--- src/rtl/fft_stage_controller.sv ---
// ============================================================================
// Module   : fft_stage_controller
// Brief    : Radix-2 DIT FFT sequencer. Walks every stage and butterfly and
//            emits operand and twiddle addresses with a valid/ready handshake.
// Revision : 1.0  initial release
// ============================================================================
`default_nettype none

module fft_stage_controller #(
    parameter int LOG2_NFFT    = 5,
    parameter int DATA_WIDTH   = 16,
    parameter int DRAIN_CYCLES = 4
) (
    input  logic                           clk,
    input  logic                           rst_n,
    input  logic                           start,
    input  logic                           bf_ready,
    output logic                           bf_valid,
    output logic [LOG2_NFFT-1:0]           addr_a,
    output logic [LOG2_NFFT-1:0]           addr_b,
    output logic [DATA_WIDTH-1:0]          tw_addr,
    output logic [$clog2(LOG2_NFFT):0]     stage,
    output logic                           busy,
    output logic                           done
);

    localparam int SW = $clog2(LOG2_NFFT) + 1;

    localparam logic [SW-1:0]        c_last_stage = SW'(LOG2_NFFT - 1);
    localparam logic [LOG2_NFFT-2:0] c_last_beat  = '1;
    localparam logic [3:0]           c_drain_last = (DRAIN_CYCLES == 0) ? 4'd0
                                                  : 4'(DRAIN_CYCLES - 1);

    typedef enum logic [1:0] {
        S_IDLE  = 2'd0,
        S_RUN   = 2'd1,
        S_DRAIN = 2'd2,
        S_DONE  = 2'd3
    } state_t;

    state_t                 r_state, w_state_n;
    logic [SW-1:0]          r_stage, w_stage_n;
    logic [LOG2_NFFT-2:0]   r_b, w_b_n;
    logic [3:0]             r_drain, w_drain_n;
    logic                   r_bf_valid, w_valid_n;
    logic                   r_busy, w_busy_n;
    logic                   r_done, w_done_n;
    logic [LOG2_NFFT-1:0]   r_addr_a, r_addr_b;
    logic [DATA_WIDTH-1:0]  r_tw_addr;

    logic [LOG2_NFFT-1:0]   w_b_ext, w_mask, w_pos, w_span, w_a, w_bb, w_tw;

    always_ff @(posedge clk or negedge rst_n) begin
        if (!rst_n) begin
            r_state <= S_IDLE;
        end else begin
            r_state <= w_state_n;
        end
    end

    always_comb begin
        w_state_n = r_state;
        w_stage_n = r_stage;
        w_b_n     = r_b;
        w_drain_n = r_drain;
        w_valid_n = 1'b0;
        w_busy_n  = r_busy;
        w_done_n  = 1'b0;
        case (r_state)
            S_IDLE: begin
                if (start) begin
                    w_state_n = S_RUN;
                    w_stage_n = '0;
                    w_b_n     = '0;
                    w_valid_n = 1'b1;
                    w_busy_n  = 1'b1;
                end
            end
            S_RUN: begin
                w_valid_n = 1'b1;
                if (bf_ready) begin
                    if (r_b == c_last_beat) begin
                        w_b_n     = '0;
                        w_drain_n = '0;
                        w_valid_n = 1'b0;
                        w_state_n = S_DRAIN;
                    end else begin
                        w_b_n = r_b + 1'b1;
                    end
                end
            end
            S_DRAIN: begin
                w_drain_n = r_drain + 1'b1;
                // With no drain requested the stage boundary still costs one cycle
                if (r_drain >= c_drain_last) begin
                    w_drain_n = '0;
                    if (r_stage == c_last_stage) begin
                        w_state_n = S_DONE;
                        w_done_n  = 1'b1;
                        w_busy_n  = 1'b0;
                    end else begin
                        w_state_n = S_RUN;
                        w_stage_n = r_stage + 1'b1;
                        w_valid_n = 1'b1;
                    end
                end
            end
            S_DONE: begin
                w_state_n = S_IDLE;
                w_stage_n = '0;
            end
            default: begin
                w_state_n = S_IDLE;
            end
        endcase
    end

    // Addresses for the beat that will be presented next cycle:
    // addr_a = (group << (s+1)) | pos, i.e. the group bits shifted up by one.
    always_comb begin
        w_b_ext = {1'b0, w_b_n};
        w_mask  = ~({LOG2_NFFT{1'b1}} << w_stage_n);
        w_pos   = w_b_ext & w_mask;
        w_span  = {{(LOG2_NFFT-1){1'b0}}, 1'b1} << w_stage_n;
        w_a     = ((w_b_ext & ~w_mask) << 1) | w_pos;
        w_bb    = w_a | w_span;
        w_tw    = w_pos << (c_last_stage - w_stage_n);
    end

    always_ff @(posedge clk or negedge rst_n) begin
        if (!rst_n) begin
            r_stage    <= '0;
            r_b        <= '0;
            r_drain    <= '0;
            r_bf_valid <= 1'b0;
            r_busy     <= 1'b0;
            r_done     <= 1'b0;
            r_addr_a   <= '0;
            r_addr_b   <= '0;
            r_tw_addr  <= '0;
        end else begin
            r_stage    <= w_stage_n;
            r_b        <= w_b_n;
            r_drain    <= w_drain_n;
            r_bf_valid <= w_valid_n;
            r_busy     <= w_busy_n;
            r_done     <= w_done_n;
            if (w_valid_n) begin
                r_addr_a  <= w_a;
                r_addr_b  <= w_bb;
                r_tw_addr <= {{(DATA_WIDTH-LOG2_NFFT){1'b0}}, w_tw};
            end else begin
                r_addr_a  <= '0;
                r_addr_b  <= '0;
                r_tw_addr <= '0;
            end
        end
    end

    assign bf_valid = r_bf_valid;
    assign addr_a   = r_addr_a;
    assign addr_b   = r_addr_b;
    assign tw_addr  = r_tw_addr;
    assign stage    = r_stage;
    assign busy     = r_busy;
    assign done     = r_done;

endmodule

`default_nettype wire

--- config.mk ---
export PLATFORM = asap7
export DESIGN_NAME = fft_stage_controller
export DESIGN_NICKNAME = d
export VERILOG_FILES = /design/src/rtl/fft_stage_controller.sv
export SDC_FILE = /design/constraint.sdc
export NUM_CORES = 1
export LEC_CHECK = 0
export ABC_CLOCK_PERIOD_IN_PS = 290
export BUFFER_PORTS_ARGS = -buffer_cell BUFx2_ASAP7_75t_R
export CAP_MARGIN = 5
export CORE_MARGIN = 1.5
export CORE_UTILIZATION = 50
export CORNER = TC
export CTS_CLUSTER_DIAMETER = 15
export CTS_CLUSTER_SIZE = 25
export DETAILED_ROUTE_END_ITERATION = 12
export GPL_TIMING_DRIVEN = 0
export PLACE_DENSITY_LB_ADDON = 0.15
export SLEW_MARGIN = 20
export SYNTH_ARGS = -nofsm -noshare
export SYNTH_HDL_FRONTEND = slang
export SYNTH_SLANG_ARGS = --single-unit
--- constraint.sdc ---
# times in ps, capacitances in fF
create_clock -name clk -period 290 [get_ports clk]
set_input_delay 87 -clock clk [delete_from_list [all_inputs] [get_ports clk]]
set_output_delay 87 -clock clk [all_outputs]
set_load 2 [all_outputs]
==> metrics.yaml, run 1 <==
initial_core_util: 0.514
hold_violations: 0
arrival_ps: 334
wl_per_cell_um: 1.48
cts_buffers: 5
power_density_nw_per_um2: 17000
nets: 281
htreeDepth: 2
ios: 37
reg2reg_to: "tw_addr[0]$_DFF_PN0_"
path_clk_slew_ps: 28
critPathCaptureType: "flop"
clock_skew_ps: 5.32
syn-cell-area_um2: 25.9
leakage_nw: 28.3
p_total_uw: 573
cp-start-kind: "flop"
most-common-layout-cells: "BUFx2, DFFASRHQNx1, TIEHIx1"
maxCapViolations: 0
wl_m4_um: 44
cts_tree: "built"
drt_iter0_drc: 38
yosys_most_used_dff: "DFFASRHQNx1"
gp_congestion: 0.513
drc_errors: 0
holdWs_ps: 53.5
rows: 26
dieArea_um2: 104
rrSetupSlack_ps: -11
die_w_um: 10.2
overflow: 0
post-route-period-util: 1.04
synth_seq_cells: 29
m2_length_um: 184
dp_hpwl_um: 370
fmax_mhz: 3320
area_delta_synth_final_pct: 30.0
firstDrtPassIters: 3
cts.hold.buffers_added: 0
grt_pass1_vias: 1741
port_buffers: 24
cts_root_buffer: "BUFx2"
antenna_left: 0
outcome: "complete, but fails checks"
drive_above_1_share: 0.435
r2r_cells: 7
syn_avg_cell_area_um2: 0.136
worstReg2RegStart: "r_drain[0]$_DFFE_PN0P_"
required_ps: 322
cts.sinks: 29
yosys_warnings: 1
violations: "negative setup slack"
slew_viol_final: 0
vias: 1958
mostFrequentLayoutCell: "BUFx2"
synth.top_cell.area_share: 0.424
peakVddDrop_v: 0.00388
synth_top_area_cell: "DFFASRHQNx1"
vias_per_cell: 5.93
ys_seq_area_frac: 0.424
dieHeight_um: 10.2
syn_inst: 191
synth_area_leaders: "DFFASRHQNx1, OA21x2, INVx1, BUFx2, AND3x1"
insertion_delay_ps: 50
grt_pass1_wl_um: 784
utilization: 0.668
setup_viol: 9
routed_wl_um: 490
netlist-cell-type-count: 40
hold_class: "input pin to asynchronous set/reset pin"
wl_m3_um: 244
synthArstFlopShare: 1.00
finalCriticalPeriod_ps: 301
rsz0062_at_grt: "true"
fin_ws_ps: -11.4
clock_path_buffers: 2
tightest_slew_ps: 126
worstSetupPathType: "flop to flop"
core_um2: 50.4
antenna-diode-count: 0
max-slew-margin-rel: 0.606
crit_fanout: 4
groute.usage.overall: 0.0600
grt_start_max_net_pins: 30
## critical path: stages, from the launching register on
cell         delay [ps]
DFFASRHQNx1          74
BUFx3                28
OR5x1                52
BUFx3                23
AOI21x1              16
OA211x2              32
AND3x4               29
AND4x1               30
## final cells by class
class	count	area, um2
fillers	292	16.7
well taps	52	1.52
plain buffers	19	1.59
multi-input cells	109	12.0
clock buffers	8	0.919
inverters	32	1.57
tie cells	41	1.79
repair buffers	40	3.27
flip-flops and latches	29	11.0
## worst max path at each step
stage                      startpoint                    to  slack, ps  depth (start not counted)
2_1_floorplan  r_drain[0]$_DFFE_PN0P_  tw_addr[3]$_DFF_PN0_         -9                          8
3_3_place_gp                    start  tw_addr[1]$_DFF_PN0_        -29                          9
3_5_place_dp                    start  tw_addr[1]$_DFF_PN0_        -29                          9
4_1_cts        r_drain[1]$_DFFE_PN0P_  tw_addr[3]$_DFF_PN0_         -9                          6
5_1_grt        r_drain[1]$_DFFE_PN0P_   addr_b[1]$_DFF_PN0_        -17                          7
6_report       r_drain[0]$_DFFE_PN0P_  tw_addr[0]$_DFF_PN0_        -11                          7
## power breakdown
part	switching [mW]	leakage, nW	internal, mW
clock network	0.0394	1.13	0.0547
registers	0.0246	4.59	0.143
logic	0.155	22.6	0.156
total	0.219	28.3	0.354
## cell usage after synthesis (2+ instances only)
master,count
DFFASRHQNx1,29
INVx1,28
OA21x2,18
BUFx2,15
AND3x1,11
AND2x2,10
AO21x1,8
NOR2x1,6
AND4x1,5
OA211x2,5
AOI21x1,4
OR3x1,4
OR5x1,4
AO22x1,3
AO32x1,3
INVx2,3
NAND2x1,3
OAI21x1,3
OR2x2,3
OR4x1,3
AOI211x1,2
BUFx3,2
OAI22x1,2
## routing by layer
metal	GRT usage	up-vias	part of all wire
M1	-	780	-
M2	0.128	1031	0.38
M3	0.120	123	0.50
M4	0.0240	24	0.090
M5	0.0203	0	0.035
M6	0	0	0
M7	0	-	0
## metrics by stage
stage | setup slack [ps] | std cells | area, um2 | setup TNS (ps)
2_1_floorplan | -9.17 | 230 | 27.6 | -24.5
3_3_place_gp | -28.5 | 306 | 30.9 | -200
3_5_place_dp | -28.7 | 306 | 30.9 | -210
4_1_cts | -8.85 | 325 | 33.1 | -39.2
5_1_grt | -16.7 | 330 | 33.7 | -121
6_report | -11.4 | 330 | 33.7 | -55.3
## registers in the layout (all words and copies together) (netlist names)
name and flops:
r_drain 2, tw_addr 4, done 1, r_state 2, addr_b 5, addr_a 5, bf_valid 1, busy 1
stage 4, r_b 4
## kinds of logic (layout without fill, tap and decap cells)
| kind of cell | count (synthesis) | after routing | synth area share |
|---|---|---|---|
| other | 2 | 41 | 0.00338 |
| DFF | 29 | 29 | 0.424 |
| buffers and inverters | 51 | 99 | 0.119 |
| AOI/OAI and AO/OA | 56 | 56 | 0.259 |
| and+or+nand+nor | 53 | 53 | 0.195 |
## what timing repair did
item | CTS | global route
gates resized for setup | 5 | 4
setup endpoints to repair | 10 | 11
pin swaps | 5 | 6
gates cloned | 0 | 0
setup buffers | 11 | 5
No activity file was read; power rests on OpenSTA's default activity.
==> run 2: changes to the inputs <==
==> constraint.sdc (replaced) <==
# times in ps, capacitances in fF
create_clock -name clk -period 290 [get_ports clk]
set_input_delay 29 -clock clk [delete_from_list [all_inputs] [get_ports clk]]
set_output_delay 29 -clock clk [all_outputs]
set_load 2 [all_outputs]
==> run 2 against run 1 <==
The flow still finishes with violations (negative setup slack). Final cell count grew 0.30%. Combinational power is essentially flat. Wire length grew 0.41%. First-iteration DRC count is 2.6% higher. Worst setup slack improved by 0.76 ps. Clock skew about the same. Sequential power about the same. Global-route usage is the same. Count of clock-buffer cells in the layout did not move. Register-to-register slack barely moved. Cell area up 0.22%. Flip-flop and latch count stayed put.
==> metrics.yaml, run 2 (synthesized netlist as in run 1, its figures left out) <==
outcome: "complete, but fails checks"
violations: "negative setup slack"
fmax_mhz: 3330  # +0.25%
setup_viol: 9  # unchanged
p_sw_frac: 0.383  # about the same
vias_per_cell: 5.99  # +0.92%
clock_skew_ps: 5.32  # -0.00751 ps
gp_congestion: 0.513  # unchanged
crit_chain: "BUFx3 -> OR5x1 -> BUFx3 -> AOI21x1 -> OA211x2 -> AND3x4 -> AND4x1"
utilization: 0.670  # +0.00145
combPwrFrac: 0.543  # about the same
drive_above_1_share: 0.437  # +0.00202
firstDrtPassIters: 3  # unchanged
dieArea_um2: 104  # unchanged
cts_root_buffer: "BUFx2"
initial_core_util: 0.514  # unchanged
required_ps: 322  # about the same
nets: 282  # +0.36%
cpMaxStageDelayCell: "DFFASRHQNx1"
max-slew-margin-rel: 0.610  # +0.00334
rsz0062_at_grt: "true"
dp_cells: 306  # unchanged
cts_buffers: 5  # unchanged
drc_errors: 0  # unchanged
internal_power_uw: 354  # about the same
path_clk_slew_ps: 28  # about the same
place_area_um2: 30.9  # unchanged
critPathCaptureType: "flop"
post-route-period-util: 1.04  # -0.00264
htreeDepth: 2  # unchanged
cts_tree: "built"
die_w_um: 10.2  # unchanged
max_stage_delay_ps: 74  # about the same
antenna-diode-count: 0  # unchanged
grt_pass1_vias: 1741  # unchanged
crit_fanout: 4  # unchanged
rrSetupSlack_ps: -11  # about the same
slew_viol_final: 0  # unchanged
core_um2: 50.4  # unchanged
mostFrequentLayoutCell: "BUFx2"
rows: 26  # unchanged
hold_violations: 0  # unchanged
peakVddDrop_v: 0.00388  # about the same
setup_tns_ps: -48.6  # +6.71 ps
leakage_nw: 28.4  # +0.24%
ios: 37  # unchanged
wl_per_cell_um: 1.49  # +0.10%
fin_ws_ps: -10.6  # +0.765 ps
clkPwrFrac: 0.164  # about the same
cpMostUsedCell: "BUFx3"
stdcell_area_um2: 33.8  # +0.22%
groute.usage.overall: 0.0600  # unchanged
tightest_slew_ps: 125  # -1.07 ps
grt_pass1_wl_um: 784  # unchanged
worstSetupPathType: "flop to flop"
arrival_ps: 333  # about the same
drt_iter0_drc: 39  # +2.6%
grt-busiest-layer: "M2"
area_delta_synth_final_pct: 30.3
share_seq_of_total_power: 0.293  # about the same
vias: 1982  # +1.2%
globalRoutem2Util: 0.128  # unchanged
routed_wl_um: 492  # +0.41%
cp-start-kind: "flop"
dieHeight_um: 10.2  # unchanged
dp_hpwl_um: 370  # unchanged
switching_power_uw: 220  # +0.11%
grt_util_m4: 0.0240  # unchanged
most-common-layout-cells: "BUFx2, DFFASRHQNx1, TIEHIx1"
clock_path_buffers: 2  # unchanged
power_density_nw_per_um2: 17000  # -0.14%
cts.sinks: 29  # unchanged
maxCapViolations: 0  # unchanged
antenna_left: 0  # unchanged
overflow: 0  # unchanged
port_buffers: 24  # unchanged
m3_usage: 0.120  # unchanged
hold_class: "input pin to asynchronous set/reset pin"
fin_cells: 331  # +0.30%
insertion_delay_ps: 50  # about the same
finalCriticalPeriod_ps: 301  # -0.765 ps
grt_start_max_net_pins: 30  # unchanged
-- run 2: cell count changes in the layout (fill, tap and decap cells not counted), sizes merged --
cell / before / now
BUF: 67 / 68
-- run 2: power by group through the flow --
| stage | registers, mW | logic [mW] | clock network [mW] |
|---|---|---|---|
| finish | 0.168 | 0.312 | 0.0941 |
| global placement | 0.172 | 0.278 | 0 |
| CTS | 0.167 | 0.308 | 0.0959 |
| global route | 0.170 | 0.326 | 0.100 |
| detailed placement | 0.172 | 0.280 | 0 |
| floorplan | 0.169 | 0.232 | 0 |
-- run 2: per-layer routing --
metal  vias to the layer above  wire, um
M2                        1036       184
M6                           0         0
M7                           -         0
M4                          25        45
M5                           0        17
M1                         782         -
M3                         139       245
-- run 2: critical path: cells and delay by family (launching register included) --
family | cells | cell delay, ps
flip-flops | 1 | 74
buffers and inverters | 2 | 50
AND/OR/NAND/NOR | 3 | 111
AO/OA/AOI/OAI | 2 | 48
-- run 2: cell type report --
cell class / count / area, um2
Timing Repair Buffer: 41 / 3.34
Clock buffer: 8 / 0.919
Sequential cell: 29 / 11.0
Tap cell: 52 / 1.52
Multi-Input combinational cell: 109 / 12.0
Buffer: 19 / 1.59
Inverter: 32 / 1.57
Tie cell: 41 / 1.79
Fill cell: 291 / 16.7
-- run 2: through the flow --
step	worst slack [ps]	power (mW)	hold slack (ps)
2_1_floorplan	-9.17	0.402	7.84
3_3_place_gp	-19.3	0.450	54.3
3_5_place_dp	-20.0	0.453	54.7
4_1_cts	-8.85	0.571	10.5
5_1_grt	-16.7	0.596	10.0
6_report	-10.6	0.574	10.9
-- run 2: repair_timing --
item / CTS / global route
hold buffers: 1 / 0
hold endpoints to repair: 29 / 0
pin swaps: 5 / 6
resized for setup: 5 / 4
setup endpoints to repair: 10 / 11
setup buffers: 11 / 5
cloned: 0 / 0
-- run 2: worst paths after layout --
kind                                        end                   start  cells past startpoint
min in group clk               r_b[0]$_DFF_PN0_                bf_ready                      4
max                        tw_addr[0]$_DFF_PN0_  r_drain[0]$_DFFE_PN0P_                      7
max in group asynchronous      r_b[2]$_DFF_PN0_                   rst_n                      2
max reg2reg                tw_addr[0]$_DFF_PN0_  r_drain[0]$_DFFE_PN0P_                      7
min reg2reg                  stage[3]$_DFF_PN0_      stage[3]$_DFF_PN0_                      1
min                        tw_addr[1]$_DFF_PN0_                   rst_n                      2
